`config.mk`:
```
export PLATFORM = ihp-sg13g2
export DESIGN_NAME = nmr_bstrm_simp_dpath
export DESIGN_NICKNAME = d
export VERILOG_FILES = /design/src/rtl/nmr_bstrm_pkg.sv /design/src/rtl/nmr_bstrm_mux.sv /design/src/rtl/nmr_bstrm_simp_dpath.sv
export SDC_FILE = /design/constraint.sdc
export NUM_CORES = 1
export LEC_CHECK = 0
export BUFFER_PORTS_ARGS = -buffer_cell sg13g2_buf_4
export CAP_MARGIN = 20
export CORE_MARGIN = 22
export CORE_UTILIZATION = 45
export CTS_CLUSTER_DIAMETER = 30
export DETAILED_ROUTE_END_ITERATION = 16
export GPL_ROUTABILITY_DRIVEN = 0
export PLACE_DENSITY = 0.71
export SLEW_MARGIN = 30
export SYNTH_ARGS = -nofsm -noshare
export SYNTH_HDL_FRONTEND = slang
export SYNTH_HIERARCHICAL = 1
export SYNTH_SLANG_ARGS = --single-unit
```
`constraint.sdc`:
```
create_clock -name CLK -period 1.4 [get_ports CLK]
set_input_delay 0.07 -clock CLK [delete_from_list [all_inputs] [get_ports CLK]]
set_output_delay 0.07 -clock CLK [all_outputs]
set_load 0.01 [all_outputs]
```
`src/rtl/nmr_bstrm_pkg.sv`:
```
`default_nettype none
// ============================================================================
// nmr_bstrm_pkg : shared types and constants for the NMR bitstream datapath
// Revision 1.0
// ============================================================================
package nmr_bstrm_pkg;

    localparam int SEL_WIDTH = 4;

    typedef enum logic [0:0] {
        IDLE = 1'b0,
        RUN  = 1'b1
    } dpath_state_t;

endpackage
`default_nettype wire

```
`src/rtl/nmr_bstrm_mux.sv`:
```
`default_nettype none
// ============================================================================
// nmr_bstrm_mux : MUX_WIDTH:1 one-bit mux, out-of-range selects input 0
// Revision 1.0
// ============================================================================
module nmr_bstrm_mux
    import nmr_bstrm_pkg::*;
#(
    parameter int MUX_WIDTH = 16
) (
    input  logic [MUX_WIDTH-1:0] in_vec,
    input  logic [SEL_WIDTH-1:0] sel,
    output logic                 mux_out
);

    // Any select that matches no input falls through to input 0.
    always_comb begin
        mux_out = in_vec[0];
        for (int i = 1; i < MUX_WIDTH; i++) begin
            if (int'(sel) == i) begin
                mux_out = in_vec[i];
            end
        end
    end

endmodule
`default_nettype wire

```
`src/rtl/nmr_bstrm_simp_dpath.sv`:
```
`default_nettype none
// ============================================================================
// nmr_bstrm_simp_dpath : segment counter/FSM driving the pulse line, plus mux
// Revision 1.0
// ============================================================================
module nmr_bstrm_simp_dpath
    import nmr_bstrm_pkg::*;
#(
    parameter int DATA_WIDTH = 32,
    parameter int MUX_WIDTH  = 16
) (
    input  logic                  CLK,
    input  logic                  RST,
    input  logic                  START,
    output logic                  DPATH_RDY,
    input  logic [DATA_WIDTH-1:0] data,
    input  logic                  PLS_POL,
    input  logic [SEL_WIDTH-1:0]  mux_sel,
    input  logic [MUX_WIDTH-2:0]  mux_in,
    output logic                  OUT
);

    localparam logic [DATA_WIDTH-1:0] CNT_ONE = DATA_WIDTH'(1);

    dpath_state_t          state;
    dpath_state_t          state_nxt;
    logic [DATA_WIDTH-1:0] cnt;
    logic [DATA_WIDTH-1:0] cnt_nxt;
    logic                  lvl;
    logic                  lvl_nxt;
    logic                  load;

    // Ready in idle, and on the final cycle of a segment so the next one
    // can be chained without a gap.
    assign DPATH_RDY = (state == IDLE) || (cnt == CNT_ONE);
    assign load      = START && DPATH_RDY && (data != '0);

    always_ff @(posedge CLK) begin
        if (RST) begin
            state <= IDLE;
            cnt   <= '0;
            lvl   <= 1'b0;
        end else begin
            state <= state_nxt;
            cnt   <= cnt_nxt;
            lvl   <= lvl_nxt;
        end
    end

    always_comb begin
        state_nxt = state;
        cnt_nxt   = cnt;
        lvl_nxt   = lvl;
        case (state)
            IDLE: begin
                if (load) begin
                    state_nxt = RUN;
                    cnt_nxt   = data;
                    lvl_nxt   = PLS_POL;
                end
            end
            RUN: begin
                if (cnt == CNT_ONE) begin
                    if (load) begin
                        cnt_nxt = data;
                        lvl_nxt = PLS_POL;
                    end else begin
                        state_nxt = IDLE;
                        cnt_nxt   = '0;
                    end
                end else begin
                    cnt_nxt = cnt - CNT_ONE;
                end
            end
            default: begin
                state_nxt = IDLE;
                cnt_nxt   = '0;
            end
        endcase
    end

    nmr_bstrm_mux #(
        .MUX_WIDTH (MUX_WIDTH)
    ) u_mux (
        .in_vec  ({mux_in, lvl}),
        .sel     (mux_sel),
        .mux_out (OUT)
    );

endmodule
`default_nettype wire

```
Word-level counts from Yosys, hierarchy flattened
Index checks and enable logic that the tools add are counted. W data, S select, Z words.

Eq/ne operators: 18. $add $sub $neg: 1. Bitwise logic cells: 1. Muxes and demuxes: 25. Reductions and logical operators: 4.

Operators with widths (number): $mux W32 (3); $pmux W32 S2 (1); $eq A32 B1 Y1 const B (1); $eq A4 B4 Y1 const B (8); $reduce_bool A32 Y1 (1); $sub A32 B1 Y32 const B (1); $mux W1 (19); $eq A4 B3 Y1 const B (4); $eq A4 B2 Y1 const B (2); $eq A4 B1 Y1 const B (1); $pmux W1 S2 (2); $logic_and A1 B1 Y1 (2); $ne A2 B1 Y1 const B (1); $ne A2 B2 Y1 const B (1); $logic_or A1 B1 Y1 (1); $not A1 Y1 (1).

Bits in registers: 34. Input bits: 55.

Longest topological paths before layout
Gate-level depths: netlist of run 1.

Depth after elaboration: 16. Depth in mapped cells: 8. Mapped depth without buffers: 6.

Hierarchy
The synthesis of run 1 kept the hierarchy.

By module, submodules not included: nmr_bstrm_simp_dpath (seq. area each 1665.6 µm², area each 4216.4 µm², times used 1, cells an instance 291); nmr_bstrm_mux (seq. area each 0.0 µm², area each 551.4 µm², times used 1, cells an instance 48).

Least setup slack after synthesis of run 1
OpenSTA, ideal clock, no wires.

Kind: register to register. Start: register cnt[16]. End: register cnt[13]. Data required time: 1.262 ns. Slack: -0.011 ns. Period minus slack after synthesis: 1.411 ns. Stages on the path, launching flop included: 8. Arrival: 1.273 ns. Path through: dfrbpq_1 -> nor4_2 -> and4_2 -> nand4_1 -> o21ai_1 -> buf_4 -> o21ai_1 -> a221oi_1.

Word-level cells in the longest chain between the ends: 7. Elaborated cells on any way between the ends: 8. Classes of those cells: eq/ne (2); mux (3); reduce/logical (3).

RTL lines: from (decl) (line nmr_bstrm_simp_dpath.sv:27) `logic [DATA_WIDTH-1:0] cnt;`; from (signal assigned) (line nmr_bstrm_simp_dpath.sv:45) `cnt <= cnt_nxt;`; $eq A32 B1 Y1 (*) (line nmr_bstrm_simp_dpath.sv:35, nmr_bstrm_simp_dpath.sv:63); $logic_or A1 B1 Y1 (line nmr_bstrm_simp_dpath.sv:35) `assign DPATH_RDY = (state == IDLE) || (cnt == CNT_ONE);`; $logic_and A1 B1 Y1 (2 in series) (line nmr_bstrm_simp_dpath.sv:36) `assign load = START && DPATH_RDY && (data != '0);`; $mux W32 (line nmr_bstrm_simp_dpath.sv:64) `if (load) begin`; $mux W32 (line nmr_bstrm_simp_dpath.sv:63) `if (cnt == CNT_ONE) begin`; $pmux W32 S2 (line nmr_bstrm_simp_dpath.sv:54) `case (state)`.

Mark *: on every way between the ends. The rest lies on a longest branch, timed or not. A chain may end at the register's enable or synchronous reset.

Worst setup path in the final report of run 1
Start: register cnt[6]. End: register cnt[22].

Word-level cells in the longest chain between the ends: 7. Elaborated cells on any way between the ends: 9. Classes of those cells: add/sub (1); eq/ne (2); mux (3); reduce/logical (3).

RTL lines: branches (longest 7 deep; another with $sub A32 B1 Y32).

Several ways; the timed one is not identified.

==> results of run 1 <==
cell usage after synthesis, types with 9 or more instances:
library cell	count	share of area, %
a22oi_1	12	2.7
nor4_1	14	3.2
nor2b_1	10	1.9
a21oi_1	28	5.3
dfrbpq_1	34	35
inv_1	16	1.8
nand3b_1	9	2.4
nand2_1	32	4.9
o21ai_1	41	7.8
a221oi_1	18	5.5
nor2_1	30	4.6
nor3_1	12	2.3
nand3_1	9	1.7
sequential cells by signal (all words and copies together), names as in the netlist:
signal	cells
cnt	32
lvl	1
state	1
timing repair:
action | in CTS | in global routing
setup buffers | 2 | 12
gates resized for setup | 7 | 47
endpoints found under the setup margin | 13 | 34
endpoints found under the hold margin | 3 | 3
pin swaps | 11 | 43
hold buffers | 2 | 3
routing by layer:
metal	wire length [µm]	vias up	GRT usage, %
Metal1	-	1623	-
Metal2	6950	1453	21.5
Metal3	5030	125	11.3
Metal4	786	2	0.0434
Metal5	25	-	0.0997
worst max-delay path: stages (launching register included):
cell and delay, ns:
dfrbpq_2 0.19, nor4_2 0.18, and4_1 0.22, nand4_1 0.13
buf_2 0.12, a21oi_2 0.13, buf_8 0.12, buf_16 0.07
a221oi_1 0.08, nor2_1 0.08
cell families after synthesis:
logic type	Yosys count	synth area share [%]
other	1	0.152
buffers and inverters	37	7.92
and+or+nand+nor	153	30.4
xor gates and xnor gates	7	2.13
DFF	34	34.9
muxes	4	1.98
AOI/OAI and AO/OA	103	22.4
worst min path at each step:
stage	start	to	slack, ns	cells after the start
detailed placement	RST	cnt[0]	0.23	2
finish	data[29]	cnt[29]	0.02	3
global placement	RST	cnt[0]	0.23	2
floorplan	data[1]	cnt[1]	0.17	2
CTS	PLS_POL	lvl	0.001	3
global route	data[29]	cnt[29]	0.001	3
cells in the final DEF, fill, tap and decap left out, types with 2 or more instances in the layout:
master         count
and4_1             2
mux2_1             2
dlygate4sd3_1      5
nand2_2            9
nor2b_1           10
nor2b_2            3
o21ai_1           41
buf_16             2
and3_1             2
buf_1             78
nand3_1            9
xnor2_1            5
buf_2             16
a21oi_1           21
a22oi_1           12
a21o_1             3
nand2_1           23
nand3b_1           9
and2_1             6
dfrbpq_1          29
nor4_2             8
buf_8              7
nand4_1            8
a21oi_2            8
nor3_2             5
buf_4             65
a221oi_1          18
dfrbpq_2           5
nor4_1            11
or2_1              2
nor2_1            29
nor3_1             7
tiehi             34
inv_1             22
nand2b_1           5
xor2_1             2
stage by stage:
| stage | worst slack (ns) | instance area [µm²] |
|---|---|---|
| 2_1_floorplan | 0.00169 | 5010 |
| 3_3_place_gp | -0.135 | 6230 |
| 3_5_place_dp | -0.121 | 6230 |
| 4_1_cts | -0.0475 | 6470 |
| 5_1_grt | -0.128 | 6920 |
| 6_report | -0.0491 | 6920 |
where the power goes:
group          switching, µW  internal, µW  total (µW)
logic                    377           366         742
clock network            246           248         494
registers               33.1          1410        1440
cell type report:
cell class                 count  share of cell area [%]
tie                           34                    3.57
sequential                    34                    24.2
multi-input combinational    267                    41.5
clock buffer                   9                    1.89
inverter                      18                    1.52
clock inverter                 6                   0.472
timing repair buffer         164                    26.9
==> run metrics, run 1 <==
vias in the first global route=3,168; drt drc=0; P&R area growth vs syn=45.1%; PwrDens=387 nW/µm²; IO Pins=57; Worst-Margin Slew=0.269 ns; Power Total=2680 µW; Placed Instances=~500; Routed WL=between 10,000 and 15,000 µm; row cnt=27; initial antenna violation count=0; Main synth FF type=dfrbpq_1; Tap Cells=0; Maximum Capacitance Violations=0; Vert. Die Dim=147 µm; reg2reg setup slack=-0.05 ns; Clk pin slew, worst setup/hold paths=0.04 ns; Worst Setup SP=cnt[6]; #FFs+latches synth=34; final period utilization=104%; RSZ-0062 raised after global routing=yes; DR WL/cell=24.1 µm; slew margin rel.=between 80% and 90%; Worst-Skew Late Latency=0.23 ns; crit path time final=1.45 ns; max-fanout violation count=0; Leak Pwr=0.262 µW; critical path peak fanout=7; worst path required time=1.51 ns; Worst Setup EP=cnt[22]; die area=between 20,000 and 25,000 µm²; Netlist Area Pre-Place=4770 µm²; Post-DRT Antenna Nets=0; Yosys cell types=40; R2R depth=9; VDD IR max=just over 0.004 V; largest net degree at the start of global routing=9; Worst Setup End Kind=flip-flop; Final #Nets=between 500 and 600; WP data arrival=1.56 ns; final setup fails=19; Fin. Hold Viols=0; Num CTS Buffers=9; share of cells above drive strength 1=between 20% and 30%; Overflow after GRT=0; clk_skew=0.00452 ns; Die Wd=147 µm; status=complete, but fails checks; Max Freq=690 MHz; Max Root-Sink Buffers=2; failing checks=negative setup slack; Root Driver=buf_4; H-tree depth=3; filler cell count in the final layout=581; IO Port Bufs=56; Multi-input gate area=approximately 2900 µm²; ant diodes=0; global-route wire length before repair=a little under 20,000 µm; Min Hold Slack=around 0.017 ns; Post-Layout Cell Count=532; Setup CP Type=reg -> reg; Register Area=1670 µm²; clock tree sinks=34; GRT Resource Usage Total=between 7 and 8%; sequential-to-total area share from yosys stat=34.9%; max-slew violation count=0; Core Area=10,500 µm²; Cells after Synth=339; Worst Setup Slack, final=-0.0491 ns; Vias=3,203; vias per cell=between 6 and 7; r2r endpoint=cnt[22]; Synth Warn #=4; CP startpoint kind=flip-flop; effective utilization at floorplan=45.5%; reg2reg start=cnt[6]; TritonCTS clock tree=done; post-synthesis area per instance=14.1 µm²; Starting DRT DRC Count=about 210; DRT Pass-1 Iters=4; dpl hpwl=~10,000 µm; setup_tns=-0.311 ns; Hold Path Class=in -> reg; post-layout utilization of the core=66.0%
(Power assumes the default switching activity.)
==> inputs of run 2 (changes only) <==
--- a/config.mk
+++ b/config.mk
@@ -8,11 +8,13 @@
 export BUFFER_PORTS_ARGS = -buffer_cell sg13g2_buf_4
 export CAP_MARGIN = 20
 export CORE_MARGIN = 22
-export CORE_UTILIZATION = 45
+export CORE_UTILIZATION = 50
+export CTS_BUF_LIST = sg13g2_buf_4 sg13g2_buf_8
 export CTS_CLUSTER_DIAMETER = 30
 export DETAILED_ROUTE_END_ITERATION = 16
 export GPL_ROUTABILITY_DRIVEN = 0
-export PLACE_DENSITY = 0.71
+export GPL_TIMING_DRIVEN = 1
+export PLACE_DENSITY = 0.77
 export SLEW_MARGIN = 30
 export SYNTH_ARGS = -nofsm -noshare
 export SYNTH_HDL_FRONTEND = slang
==> run 2 against run 1 <==
Effect of this change: the flow still finishes with violations (negative setup slack); maximum frequency fell by 2.8%; routed wire length shrank 0.45%; sequential power is essentially flat; first-iteration DRC count is 33% higher; cell count increased by 0.19%; setup slack got worse by 0.042 ns; highest routed layer unchanged.
==> run metrics, run 2 (synthesis gave the netlist of run 1 again) <==
status=complete, but fails checks; failing checks=negative setup slack; Setup CP Type=reg -> reg; row cnt=25 (-7.4%); PwrDens=390 nW/µm² (+0.80%); P&R area growth vs syn=44.0%; vias per cell=6.09 (+1.2%); clock tree sinks=34 (unchanged); WP data arrival=1.59 ns (+0.03 ns); Tap Cells=0 (unchanged); busiest grt layer=Metal2; Worst-Skew Late Latency=0.23 ns (about the same); Place WS=-0.0581 ns (+0.0625 ns); Routed WL=12,700 µm (-0.45%); final period utilization=107% (+3.0 points); slew margin rel.=91.5% (+2.2 points); critical path peak fanout=5 (-2); Starting DRT DRC Count=275 (+33%); die area=20,100 µm² (-7.1%); vias in the first global route=3,103 (-2.1%); drt drc=0 (unchanged); most common cell after layout, fill and taps aside=buf_1; Max Root-Sink Buffers=2 (unchanged); Max Freq=671 MHz (-2.8%); effective utilization at floorplan=51.8% (+6.3 points); Largest register FFs=32 (unchanged); Worst Setup End Kind=flip-flop; H-tree depth=3 (unchanged); Hold Crit Depth=3 (unchanged); clk_skew=0.00710 ns (+0.00258 ns); DR WL/cell=23.9 µm (-0.63%); filler cell count in the final layout=448 (-23%); GRT Resource Usage Total=8.53% (+0.61 points); Root Driver=buf_4; Worst Setup Slack, final=-0.0912 ns (-0.0421 ns); DRT Pass-1 Iters=5 (+1); ant diodes=0 (unchanged); top flop regs=cnt (32), lvl (1), state (1); GRT Metal2 Usage=22.5% (+1.0 points); Final #Nets=584 (+0.17%); most used cell, CP=o21ai_1; GR Util Metal4=0.638% (+0.59 points); global-route wire length before repair=19,200 µm (-1.4%); crit path time final=1.49 ns (+0.0421 ns); IO Port Bufs=56 (unchanged); Core Area=9210 µm² (-12%); Die Wd=142 µm (-3.6%); critical-path cell list=nor4_2 -> and4_1 -> nand4_1 -> o21ai_1 -> buf_4 -> buf_8 -> nand3b_1 -> o21ai_1; Overflow after GRT=0 (unchanged); share of cells above drive strength 1=24.8% (-0.61 points); initial antenna violation count=0 (unchanged); max-fanout violation count=0 (unchanged); post-layout utilization of the core=74.6% (+8.6 points); Fin. Hold Viols=0 (unchanged); Worst-Margin Slew=0.214 ns (-0.0553 ns); Critical Path Max Stage Delay=0.21 ns (about the same); Num CTS Buffers=9 (unchanged); Vert. Die Dim=142 µm (-3.6%); worst path required time=1.50 ns (about the same); Leak Pwr=0.191 µW (-27%); R2R depth=8 (-1); Metal3 usage in global routing=12.3% (+1.1 points); commonest non-fill, non-tap cells in the layout=75 x buf_1, 67 x buf_4, 41 x o21ai_1; Maximum Capacitance Violations=0 (unchanged); largest net degree at the start of global routing=9 (unchanged); dpl hpwl=10,000 µm (-0.52%); max-slew violation count=0 (unchanged); VDD IR max=0.00386 V (-7.3%); IO Pins=57 (unchanged); Clk pin slew, worst setup/hold paths=0.05 ns (about the same); Reg with most FFs=cnt; RSZ-0062 raised after global routing=yes; slowest CP cell=and4_1; TritonCTS clock tree=done; CP startpoint kind=flip-flop; Post-DRT Antenna Nets=0 (unchanged); Hold Path Class=in -> reg; final setup fails=31 (+12); Vias=3,247 (+1.4%)
run 2: cell types whose count changed in the layout (fill, tap and decap cells not counted), moves of 2 or more:
cell,before,now
buf_2,16,18
buf_16,2,0
nor4_2,8,6
dfrbpq_2,5,2
nand2_1,23,25
nor4_1,11,13
nand2_2,9,7
buf_4,65,67
dfrbpq_1,29,32
buf_1,78,75
run 2: power by group:
group	switching (µW)	total (µW)	internal, µW
Clock	258	507	248
Sequential	33.5	1440	1410
Combinational	376	733	356
run 2: final cells by class:
| class | instances | area, µm² | area share (%) |
|---|---|---|---|
| multi-input cells | 267 | 2850 | 41.5 |
| repair buffers | 165 | 1840 | 26.7 |
| flip-flops and latches | 34 | 1670 | 24.3 |
| tie cells | 34 | 247 | 3.59 |
| clock buffers | 9 | 131 | 1.90 |
| inverters | 18 | 105 | 1.53 |
| clock inverters | 6 | 32.7 | 0.476 |
run 2: worst paths after layout:
| path | from | slack, ns | to |
|---|---|---|---|
| worst min-delay path | PLS_POL | 0.02 | lvl |
| worst min register to register | lvl | 0.34 | lvl |
| worst max-delay path | cnt[14] | -0.09 | cnt[31] |
| worst max register to register | cnt[14] | -0.09 | cnt[31] |
run 2: layer usage:
metal   vias up  wire [µm]
Metal5        -         40
Metal4        5        972
Metal3      165       5270
Metal2     1452       6460
Metal1     1625          -
run 2: per-stage QoR:
stage          total power [µW]  hold slack, ns  area [µm²]  std cells  TNS, ns
4_1_cts                    2630         0.00754        6590        520   -0.390
3_3_place_gp               2080           0.241        6290        496   -0.268
5_1_grt                    2800         0.00382        6870        533    -3.08
3_5_place_dp               2100           0.246        6290        496   -0.468
2_1_floorplan              1810           0.167        5010        372        0
6_report                   2680          0.0175        6870        533    -1.18
run 2: what timing repair did:
action                                  4_1_cts  5_1_grt
endpoints found under the setup margin       20       34
hold buffers                                  3        3
pin swaps                                     9       26
endpoints found under the hold margin         4        3
setup buffers                                 6       10
resized for setup                            10       31
run 2: worst max-delay path: cells and delay by family (launching register included):
| family | cells | cell delay (ns) |
|---|---|---|
| AOI/OAI and AO/OA | 2 | 0.22 |
| buffers and inverters | 2 | 0.25 |
| and+or+nand+nor | 4 | 0.71 |
| DFF | 1 | 0.19 |
